<file path="src/rtl/chip8_pkg.sv">
// Shared CHIP-8 display geometry and the sprite-draw state encoding.
package chip8_pkg;

    localparam int DISP_W_DEF = 64;
    localparam int DISP_H_DEF = 32;

    typedef enum logic [2:0] {
        IDLE,
        FETCH,
        WAIT,
        PIXEL,
        DONE
    } draw_state_t;

endpackage

</file>
<file path="src/rtl/sprite_draw.sv">
// CHIP-8 DXYN engine: fetches N sprite rows and XORs them into the framebuffer one pixel per cycle.
// Define SPRITE_CLIP_EN to skip off-screen pixels instead of wrapping them.
module sprite_draw
    import chip8_pkg::*;
#(
    parameter int DISP_W = DISP_W_DEF,
    parameter int DISP_H = DISP_H_DEF,
    parameter int ADDR_W = 12
) (
    input  logic              Clk,
    input  logic              Reset,
    input  logic              draw,
    input  logic [7:0]        destx,
    input  logic [7:0]        desty,
    input  logic [3:0]        spriteh,
    input  logic [ADDR_W-1:0] index,
    output logic [ADDR_W-1:0] mem_addr,
    input  logic [7:0]        mem_rdata,
    output logic [5:0]        fb_x,
    output logic [4:0]        fb_y,
    input  logic              fb_rdata,
    output logic              fb_we,
    output logic              fb_wdata,
    output logic              busy,
    output logic              drawdone,
    output logic              collision
);

    draw_state_t state, state_next;

    logic [7:0] x0;
    logic [7:0] y0;
    logic [3:0] n_rows;
    logic [3:0] row;
    logic [2:0] col;
    logic [7:0] row_bits;
    logic [8:0] x_sum;
    logic [8:0] y_sum;
    logic       pix_bit;
    logic       pix_off;
    logic       last_col;
    logic       last_row;

    // Origin is already reduced modulo the display, so one subtraction finishes the wrap.
    assign x_sum    = {1'b0, x0} + {6'b0, col};
    assign y_sum    = {1'b0, y0} + {5'b0, row};
    assign fb_x     = (x_sum >= 9'(DISP_W)) ? 6'(x_sum - 9'(DISP_W)) : x_sum[5:0];
    assign fb_y     = (y_sum >= 9'(DISP_H)) ? 5'(y_sum - 9'(DISP_H)) : y_sum[4:0];

    assign pix_bit  = row_bits[7];
    assign last_col = (col == 3'd7);
    assign last_row = (row == n_rows - 4'd1);

`ifdef SPRITE_CLIP_EN
    assign pix_off  = (x_sum >= 9'(DISP_W)) || (y_sum >= 9'(DISP_H));
`else
    assign pix_off  = 1'b0;
`endif

    assign busy     = (state != IDLE);
    assign drawdone = (state == DONE);

    always_ff @(posedge Clk) begin
        if (Reset) begin
            state <= IDLE;
        end else begin
            state <= state_next;
        end
    end

    always_comb begin
        state_next = state;
        fb_we      = 1'b0;
        fb_wdata   = 1'b0;
        case (state)
            IDLE: begin
                if (draw) begin
                    state_next = (spriteh == 4'd0) ? DONE : FETCH;
                end
            end
            FETCH: state_next = WAIT;
            WAIT:  state_next = PIXEL;
            PIXEL: begin
                fb_we    = pix_bit & ~pix_off;
                fb_wdata = fb_rdata ^ pix_bit;
                if (last_col) begin
                    state_next = last_row ? DONE : FETCH;
                end
            end
            DONE:    state_next = IDLE;
            default: state_next = IDLE;
        endcase
    end

    // mem_addr is loaded on the edge into FETCH, so it holds steady in every other state.
    always_ff @(posedge Clk) begin
        if (Reset) begin
            x0        <= '0;
            y0        <= '0;
            n_rows    <= '0;
            row       <= '0;
            col       <= '0;
            row_bits  <= '0;
            mem_addr  <= '0;
            collision <= 1'b0;
        end else begin
            case (state)
                IDLE: begin
                    if (draw) begin
                        x0        <= 8'(int'(destx) % DISP_W);
                        y0        <= 8'(int'(desty) % DISP_H);
                        n_rows    <= spriteh;
                        row       <= '0;
                        col       <= '0;
                        collision <= 1'b0;
                        if (spriteh != 4'd0) begin
                            mem_addr <= index;
                        end
                    end
                end
                WAIT: begin
                    row_bits <= mem_rdata;
                    col      <= '0;
                end
                PIXEL: begin
                    if (pix_bit && fb_rdata && !pix_off) begin
                        collision <= 1'b1;
                    end
                    row_bits <= {row_bits[6:0], 1'b0};
                    col      <= col + 3'd1;
                    if (last_col && !last_row) begin
                        row      <= row + 4'd1;
                        mem_addr <= mem_addr + ADDR_W'(1);
                    end
                end
                default: begin
                end
            endcase
        end
    end

endmodule

</file>
<file path="config.mk">
export PLATFORM = asap7
export DESIGN_NAME = sprite_draw
export DESIGN_NICKNAME = d
export VERILOG_FILES = /design/src/rtl/chip8_pkg.sv /design/src/rtl/sprite_draw.sv
export SDC_FILE = /design/constraint.sdc
export NUM_CORES = 1
export LEC_CHECK = 0
export BUFFER_PORTS_ARGS = -buffer_cell BUFx2_ASAP7_75t_R
export CELL_PAD_IN_SITES_DETAIL_PLACEMENT = 1
export CELL_PAD_IN_SITES_GLOBAL_PLACEMENT = 2
export CORE_ASPECT_RATIO = 1.5
export CORE_MARGIN = 1
export CORE_UTILIZATION = 35
export CORNER = TC
export DETAILED_ROUTE_END_ITERATION = 8
export PLACE_DENSITY = 0.91
export REMOVE_ABC_BUFFERS = 1
export SLEW_MARGIN = 20
export SYNTH_ARGS = -nofsm -noshare
export SYNTH_HDL_FRONTEND = slang
export SYNTH_SLANG_ARGS = --single-unit
</file>
<file path="constraint.sdc">
# times in ps, capacitances in fF
create_clock -name Clk -period 450 [get_ports Clk]
set_input_delay 90 -clock Clk [delete_from_list [all_inputs] [get_ports Clk]]
set_output_delay 90 -clock Clk [all_outputs]
set_load 5 [all_outputs]
</file>
==> results of run 1 <==
## worst reg2reg max path: stages (launching register included)
cell and delay [ps]:
DFFHQNx1 94, AND3x4 42, INVx2 10, OR5x1 55, OAI21x1 15, AO21x2 47, NOR2x1 33, AO32x1 38
## synth_stat cells, drive strengths merged
master | n | area [µm²]
OR5 | 4 | 0.467
AOI21 | 6 | 0.700
BUF | 18 | 1.40
OR4 | 2 | 0.204
OR2 | 11 | 0.962
OR3 | 7 | 0.612
OAI22 | 2 | 0.292
OA21 | 15 | 1.53
AOI22 | 1 | 0.146
NOR2 | 14 | 1.22
AO32 | 7 | 0.816
OA211 | 26 | 3.03
XNOR2 | 7 | 1.14
DFFHQN | 46 | 13.4
AND3 | 14 | 1.34
XOR2 | 6 | 0.962
AND2 | 10 | 0.875
AO21 | 16 | 1.41
NAND2 | 24 | 2.10
NAND3 | 1 | 0.160
NOR3 | 3 | 0.481
AOI211 | 10 | 1.75
OAI21 | 6 | 0.700
INV | 37 | 1.63
FA | 5 | 1.02
AND4 | 2 | 0.204
AO22 | 2 | 0.262
## per-layer routing
| metal | part of all wire (%) | routed length [µm] |
|---|---|---|
| M2 | 38 | 314 |
| M4 | 6.6 | 55 |
| M3 | 51 | 425 |
| M5 | 5.0 | 42 |
| M7 | 0 | 0 |
| M6 | 0 | 0 |
## final cells by class
class,count,area (µm²)
Tap cell,94,2.74
Clock buffer,8,0.904
Fill cell,708,61.9
Sequential cell,46,13.4
Multi-Input combinational cell,201,22.4
Timing Repair Buffer,71,5.25
Inverter,37,1.63
## cell families (layout without fill, tap and decap cells)
family                   count (synthesis)  after routing  synth area share, %
XOR/XNOR                                13             13                 5.41
AND/OR/NAND/NOR                         92             92                 22.2
AO/OA/AOI/OAI                           91             91                 27.4
adder cells (fa/ha/maj)                  5              5                 2.63
flip-flops                              46             46                 34.5
buffers and inverters                   55            116                 7.81
## where the power goes
part	total [mW]	internal, mW	switching [mW]	leakage, nW
clock	0.0752	0.0357	0.0395	1.11
sequential	0.149	0.138	0.0112	10.3
combinational	0.0973	0.0447	0.0526	26.6
## worst max path at each step
stage	from	cells after the start	to	slack, ps
2_1_floorplan	row[0]	5	fb_y[3]	60
3_3_place_gp	col[0]	7	fb_x[5]	88
3_5_place_dp	row[0]	7	fb_y[4]	85
4_1_cts	row[0]	7	fb_y[4]	16
5_1_grt	row[0]	7	fb_y[4]	2
6_report	row[0]	7	fb_y[4]	21
## cell usage in the layout, fill, tap and decap left out, types with 6 or more instances in the layout
cell type / instances
AO32x1: 7
OR3x1: 7
AOI21x1: 6
AO21x1: 15
BUFx2: 67
NOR2x1: 14
AOI211x1: 10
DFFHQNx1: 46
OA211x2: 26
NAND2x1: 24
XOR2x2: 6
XNOR2x2: 6
INVx1: 36
AND3x1: 13
OAI21x1: 6
OR2x2: 11
AND2x2: 10
OA21x2: 15
## stage by stage
stage	util, %	area, µm²	total power, mW	instances	setup slack, ps
3_3_place_gp	42.0	45.4	0.251	449	88.1
6_report	42.8	46.3	0.321	457	20.9
5_1_grt	42.8	46.3	0.331	457	2.24
4_1_cts	42.8	46.3	0.323	457	16.4
3_5_place_dp	42.0	45.4	0.252	449	84.5
2_1_floorplan	-	37.4	0.227	284	60.4
## state kept, by name (all words and copies together) (netlist names)
name and flops:
n_rows 4, row 4, mem_addr 12, row_bits 8, state 3, y0 5
collision 1, col 3, x0 6
==> flow_metrics.tcl, run 1 <==
set metrics [dict create \
    clk_pin_slew_ps 26 \
    via_count 2847 \
    synthCells 302 \
    layout.nets 411 \
    core_area_um2 108 \
    tritoncts "done" \
    ctsRootBufferMaster "BUFx4" \
    cts_hold_buf 0 \
    numPortBuffers 66 \
    reg2reg_slack_ps 116 \
    hold_depth 3 \
    grt_util_m2_pct 13.2 \
    fmax_mhz 2330 \
    start_kind "register" \
    tightest_slew_ps 143 \
    whs_ps 52.8 \
    ir_drop_mv 1.55 \
    crit_family "flip-flops" \
    cpMaxStageDelayCell "DFFHQNx1" \
    dp_hpwl_um 626 \
    drc 0 \
    drtIter0Drc 56 \
    gp_congestion 0.530 \
    grt_start_max_net_pins 27 \
    firstDrtPassIters 2 \
    synth_area_um2 38.8 \
    min_from "index[6]" \
    timing.final.crit_share_pct 95.4 \
    hold_class "input port to register" \
    ff2ff_path_depth 7 \
    min_to "mem_addr[6]" \
    cts_inserted_buffers 5 \
    crit_fanout 9 \
    worst_setup_path_end_kind "primary output" \
    rsz0062_at_grt "false" \
    reg2reg_from "state[2]" \
    cts_buffer_depth 2 \
    drv_slew 0 \
    ys_ff_latch 46 \
    finalSetupTns_ps 0 \
    grt_pass1_vias 2959 \
    max_stage_delay_ps 87 \
    clk_latency_ps 58 \
    drv_cap 0 \
    overflow 0 \
    outcome "finished clean" \
    leakage_nw 38.0 \
    drt_wl_total_um 837 \
    post-route-min-period_ps 429 \
    p_per_area_nw_per_um2 6930 \
    ys_types 32 \
    clock_tree.htree_level_count 2 \
    cp.required_ps 360 \
    wl_per_cell_um 1.83 \
    hold_viol_final 0 \
    area_growth_pct 19.3 \
    clock-sinks 46 \
    worst-path-buf-inv 2 \
    cts_resized 0 \
    worst_path_most_repeated_cell "FAx1" \
    ant_nets 0 \
    grt_use_m3_pct 13.7 \
    dieHeight_um 14.9 \
    antenna_cells 0 \
    yosysWarnings 1 \
    drive_above_1_share_pct 43.0 \
    arrival_ps 339 \
    track_usage_pct 6.62 \
    grt_pass1_wl_mm 1.36 \
    dieArea_um2 158 \
    vias_per_cell 6.23 \
    crit_type "register to primary output" \
    gr-usage-m4_pct 2.47 \
    r2r-end "mem_addr[0]" \
    cp_cell_sequence "NOR2x1 -> FAx1 -> INVx1 -> FAx1 -> FAx1 -> XNOR2x2 -> BUFx2" \
    avgSynthCellArea_um2 0.129 \
    cts_setup_buffers 0 \
    slew_headroom_pct 55.3 \
    num_rows 47 \
    seq_area_frac_synth_pct 34.5 \
    final.setup_skew_ps 3.98 \
    setup_viol 0 \
    io_pins 72 \
    die_w_um 10.6 \
    initial_utilization_pct 35.9 \
    top_usage_layer "M3" \
]
No activity file was read; power rests on OpenSTA's default activity.
==> inputs of run 2 (changes only) <==
--- a/config.mk
+++ b/config.mk
@@ -5,6 +5,7 @@
 export SDC_FILE = /design/constraint.sdc
 export NUM_CORES = 1
 export LEC_CHECK = 0
+export ABC_AREA = 1
 export BUFFER_PORTS_ARGS = -buffer_cell BUFx2_ASAP7_75t_R
 export CELL_PAD_IN_SITES_DETAIL_PLACEMENT = 1
 export CELL_PAD_IN_SITES_GLOBAL_PLACEMENT = 2
==> run 2 against run 1 <==
Net effect: sequential cell count unchanged; sequential power up 32%; critical path depth did not move; worst hold slack improved by 0.53 ps; maximum frequency increased by 2.0%; cell area up 5.6%; clock-buffer cell count is 1 lower; routed wire length increased by 1.4%; synthesized cell count grew 12%; sequential share of layout area decreased by 1.5 points; clock power down 18%; cell count rose by 9.0%.
==> flow_metrics.tcl, run 2 <==
set metrics [dict create \
    outcome "finished clean" \
    num_rows 49 \
    wl_m3_um 455 \
    die_w_um 10.9 \
    grt_start_max_net_pins 28 \
    gp_congestion 0.507 \
    firstDrtPassIters 3 \
    cts_setup_buffers 0 \
    seq_area_frac_synth_pct 32.4 \
    initial_utilization_pct 35.4 \
    synthFlopType "DFFHQNx1" \
    tritoncts "done" \
    layout.nets 449 \
    yosysWarnings 1 \
    yosys.area.top_type "DFFHQNx1" \
    drt_wl_total_um 849 \
    rsz0062_at_grt "false" \
    track_usage_pct 6.39 \
    overflow 0 \
    final_area_um2 48.9 \
    fmax_mhz 2380 \
    hold_viol_final 0 \
    cts_inserted_buffers 5 \
    vias_per_cell 5.90 \
    drive_above_1_share_pct 37.5 \
    clk_pin_slew_ps 25 \
    synth_area_um2 41.4 \
    synth_common_cells "48 x INVx1, 46 x DFFHQNx1, 35 x NAND2x1" \
    ant_nets 0 \
    dieArea_um2 167 \
    avgSynthCellArea_um2 0.123 \
    top_regs "mem_addr (12), row_bits (8), x0 (6)" \
    m2Wirelength_um 304 \
    tightest_slew_ps 181 \
    finalSetupTns_ps 0 \
    synth_area_leaders "DFFHQNx1 32%, NAND2x1 7.4%, AOI21x1 5.9%" \
    largest_reg_flops 12 \
    via_count 2936 \
    hold_class "input port to register" \
    setup_viol 0 \
    start_kind "register" \
    slew_headroom_pct 43.4 \
    dr_wl_m4_um 39 \
    synth_async_sr_flop_share_pct 0 \
    drc 0 \
    yosysTopAreaCellShare_pct 32.4 \
    cts_buffer_depth 2 \
    leakage_nw 40.4 \
    drtIter0Drc 40 \
    core_area_um2 117 \
    dpl-instance-area_um2 48.3 \
    p_per_area_nw_per_um2 11000 \
    fin_util_pct 41.8 \
    area_growth_pct 18.1 \
    dp_hpwl_um 657 \
    final.setup_skew_ps 3.91 \
    ctsRootBufferMaster "BUFx4" \
    cp.required_ps 360 \
    drv_cap 0 \
    synthCells 337 \
    io_pins 72 \
    clk_latency_ps 57 \
    numPortBuffers 66 \
    worst_setup_path_end_kind "primary output" \
    arrival_ps 331 \
    cts_resized 0 \
    antenna_cells 0 \
    largest-register "mem_addr" \
    clock_tree.htree_level_count 2 \
    ys_ff_latch 46 \
    grt_pass1_vias 3062 \
    drv_slew 0 \
    yosysMostFrequentCell "INVx1" \
    grt_pass1_wl_mm 1.38 \
    ir_drop_mv 2.13 \
    cts_hold_buf 0 \
    wl_per_cell_um 1.70 \
    clock-sinks 46 \
    timing.final.crit_share_pct 93.5 \
    dieHeight_um 15.3 \
    ys_types 29 \
    layout_commonest_cell "BUFx2" \
    post-route-min-period_ps 421 \
    crit_fanout 7 \
    layout_common_cells "68 x BUFx2, 48 x INVx1, 46 x DFFHQNx1" \
    crit_type "register to primary output" \
]
==> run 2: cell count changes after synthesis, moves of 11 or more <==
cell / change
AND2x2: +14
OA211x2: -14
INVx1: +12
AOI21x1: +15
NAND2x1: +11
OAI21x1: +14
==> run 2: cells by family (layout without fill, tap and decap cells) <==
| kind of cell | after synthesis | after routing | synth area share (%) |
|---|---|---|---|
| AND/OR/NAND/NOR | 103 | 103 | 23.5 |
| AO/OA/AOI/OAI | 102 | 102 | 27.1 |
| buffers and inverters | 65 | 128 | 8.37 |
| flip-flops | 46 | 46 | 32.4 |
| XOR/XNOR | 16 | 16 | 6.19 |
| adder cells (fa/ha/maj) | 5 | 5 | 2.46 |
==> run 2: per-layer routing <==
layer | track usage [%] | share of wire [%]
M2 | 11.7 | 36
M3 | 14.5 | 54
M4 | 1.45 | 4.6
M5 | 3.26 | 5.9
M6 | 0 | 0
M7 | 0 | 0
==> run 2: final timing paths <==
| kind | end | cells past startpoint | slack [ps] | from |
|---|---|---|---|---|
| max | fb_y[4] | 7 | 29 | row[1] |
| min | y0[1] | 2 | 53 | desty[1] |
| max reg2reg | mem_addr[10] | 7 | 79 | state[0] |
| min reg2reg | col[1] | 1 | 67 | col[1] |
==> run 2: critical path, cell delays in order, from the launching register on <==
cell and delay [ps]:
DFFHQNx1 79, INVx1 28, FAx1 24, INVx1 17
FAx1 24, FAx1 32, XNOR2x2 41, BUFx2 27
==> run 2: layout make-up <==
type	instances	area [µm²]
fillers	806	68.2
multi-input cells	226	24.6
flip-flops and latches	46	13.4
repair buffers	71	5.25
well taps	98	2.86
inverters	50	2.22
clock buffers	7	0.656
==> run 2: power by group <==
group,switching [mW],internal (mW),leakage [nW]
registers,0.0275,0.170,10.3
logic,0.161,0.116,29.4
clock network,0.0367,0.0246,0.733
total,0.225,0.311,40.4
==> run 2: stage by stage <==
stage               total power [mW]  setup slack [ps]  cells  hold slack [ps]
floorplan                      0.428             -9.30    322             60.5
global placement               0.480              84.7    491             65.5
detailed placement             0.483              79.7    491             65.8
CTS                            0.543              24.5    498             51.1
global route                   0.558              12.9    498             49.8
finish                         0.536              29.3    498             53.3
==> inputs of run 3 (changes only) <==
--- a/config.mk
+++ b/config.mk
@@ -5,17 +5,16 @@
 export SDC_FILE = /design/constraint.sdc
 export NUM_CORES = 1
 export LEC_CHECK = 0
-export ABC_AREA = 1
 export BUFFER_PORTS_ARGS = -buffer_cell BUFx2_ASAP7_75t_R
 export CELL_PAD_IN_SITES_DETAIL_PLACEMENT = 1
 export CELL_PAD_IN_SITES_GLOBAL_PLACEMENT = 2
-export CORE_ASPECT_RATIO = 1.5
 export CORE_MARGIN = 1
 export CORE_UTILIZATION = 35
 export CORNER = TC
 export DETAILED_ROUTE_END_ITERATION = 8
 export PLACE_DENSITY = 0.91
 export REMOVE_ABC_BUFFERS = 1
+export SKIP_LAST_GASP = 1
 export SLEW_MARGIN = 20
 export SYNTH_ARGS = -nofsm -noshare
 export SYNTH_HDL_FRONTEND = slang
==> run 3 against run 2 <==
Net effect: routed wire length fell by 5.9%; highest routed layer unchanged; first-iteration DRC count stayed put; cell count down 12%; cell area decreased by 7.2%; via count fell by 4.1%; maximum frequency shrank 0.63%; critical path type unchanged; worst hold slack lost 0.45 ps; global-route usage rose by 0.16 points; sequential power shrank 25%; power is 45% lower; clock power shrank 15%.
==> flow_metrics.tcl, run 3 (synthesis gave the netlist of run 1 again) <==
set metrics [dict create \
    final_area_um2 45.4 \
    track_usage_pct 6.56 \
    p_total_mw 0.297 \
    numPortBuffers 66 \
    post-route-min-period_ps 423 \
    multi_input_comb_area_um2 22.4 \
    max_stage_delay_ps 84 \
    ir_drop_mv 1.87 \
    grt_pass1_wl_mm 1.33 \
    grt_util_m2_pct 14.5 \
    start_kind "register" \
    gp_congestion 0.519 \
    cts_buffer_depth 2 \
    ant_nets 0 \
    wl_per_cell_um 1.82 \
    num_rows 38 \
    tightest_slew_ps 125 \
    nFillCells 707 \
    firstDrtPassIters 3 \
    via_count 2817 \
    cts_hold_buf 0 \
    top_regs "mem_addr (12), row_bits (8), x0 (6)" \
    rsz0062_at_grt "false" \
    dieHeight_um 12.5 \
    timing.final.crit_share_pct 94.1 \
    cts_setup_buffers 0 \
    regArea_um2 13.4 \
    vias_per_cell 6.43 \
    clk_pin_slew_ps 40 \
    largest_reg_flops 12 \
    p_per_area_nw_per_um2 6550 \
    drv_cap 0 \
    crit_family "flip-flops" \
    clk_latency_ps 55 \
    antenna_cells 0 \
    cp_cell_sequence "NOR2x1 -> FAx1 -> INVx1 -> FAx1 -> OR3x1 -> XOR2x2 -> BUFx2" \
    clock-sinks 46 \
    cpMaxStageDelayCell "DFFHQNx1" \
    core_area_um2 107 \
    cts_resized 0 \
    hold_class "input port to register" \
    drive_above_1_share_pct 42.8 \
    layout_commonest_cell "BUFx2" \
    clock_tree.htree_level_count 2 \
    drv_slew 0 \
    drc 0 \
    final.setup_skew_ps 5.78 \
    cp.required_ps 360 \
    min_to "mem_addr[6]" \
    initial_utilization_pct 36.1 \
    worst-path-buf-inv 2 \
    top_usage_layer "M2" \
    layout_common_cells "73 x BUFx2, 46 x DFFHQNx1, 36 x INVx1" \
    overflow 0 \
    crit_fanout 7 \
    drtIter0Drc 40 \
    finalSetupTns_ps 0 \
    dieArea_um2 157 \
    grt_use_m3_pct 13.0 \
    die_w_um 12.5 \
    min_from "index[6]" \
    layout.nets 411 \
    hold_depth 3 \
    reg2reg_slack_ps 115 \
    gr-usage-m4_pct 2.34 \
    largest-register "mem_addr" \
    reg2reg_from "row[3]" \
    hold_viol_final 0 \
    grt_pass1_vias 2972 \
    grt_start_max_net_pins 27 \
    area_growth_pct 16.9 \
    dp_hpwl_um 604 \
    tritoncts "done" \
    leakage_nw 37.5 \
    setup_viol 0 \
    crit_type "register to primary output" \
    slew_headroom_pct 60.9 \
    ff2ff_path_depth 6 \
    cts_inserted_buffers 5 \
    drt_wl_total_um 799 \
    worst_path_most_repeated_cell "FAx1" \
    fmax_mhz 2360 \
    ctsRootBufferMaster "BUFx2" \
    whs_ps 52.8 \
    r2r-end "mem_addr[8]" \
    io_pins 72 \
    arrival_ps 333 \
    outcome "finished clean" \
    worst_setup_path_end_kind "primary output" \
    dpl-instance-area_um2 44.9 \
]
[run 3: changes by cell type in the layout (fill, tap and decap cells not counted), sizes merged, moves of 6 or more]
cell,delta
INV,-13
OR2,+10
AO21,-6
AND2,-14
XOR2,-8
AOI21,-15
AND3,+7
OA211,+14
AOI211,+10
OAI21,-14
NOR2,-9
NAND2,-11
[run 3: area by class of cell]
class	instances	share of cell area (%)
inverter	37	3.60
timing repair buffer	71	11.6
clock buffer	7	1.12
tap	76	4.88
multi-input combinational	201	49.3
sequential	46	29.5
[run 3: through the flow]
| step | worst slack (ps) | util, % | cells |
|---|---|---|---|
| 4_1_cts | 22.0 | 42.3 | 438 |
| 2_1_floorplan | 60.4 | - | 284 |
| 6_report | 26.6 | 42.3 | 438 |
| 3_3_place_gp | 90.8 | 41.8 | 431 |
| 5_1_grt | 8.93 | 42.3 | 438 |
| 3_5_place_dp | 89.4 | 41.8 | 431 |
[run 3: power by group]
| part | switching, mW | total (mW) | internal [mW] |
|---|---|---|---|
| sequential | 0.0107 | 0.148 | 0.137 |
| clock | 0.0366 | 0.0524 | 0.0158 |
| combinational | 0.0524 | 0.0969 | 0.0445 |
| total | 0.0997 | 0.297 | 0.198 |
[run 3: worst max-delay path by stage]
stage,startpoint,to,slack [ps],depth (start not counted)
floorplan,row[0],fb_y[3],60,5
global placement,col[0],fb_x[5],91,7
detailed placement,col[0],fb_x[5],89,7
CTS,col[0],fb_x[5],22,7
global route,col[0],fb_x[5],9,7
finish,col[0],fb_x[5],27,7
[run 3: worst reg2reg max path, delay by kind of cell, from the launching register on]
kind / cells / stage delay, ps
compound gates: 3 / 118
simple gates: 1 / 42
flops: 1 / 81
xor+xnor: 2 / 79
[run 3: layer usage]
metal,routed length [µm],up-vias
M7,0,-
M2,322,1500
M4,56,41
M5,41,0
M6,0,0
M1,-,1148
M3,379,128
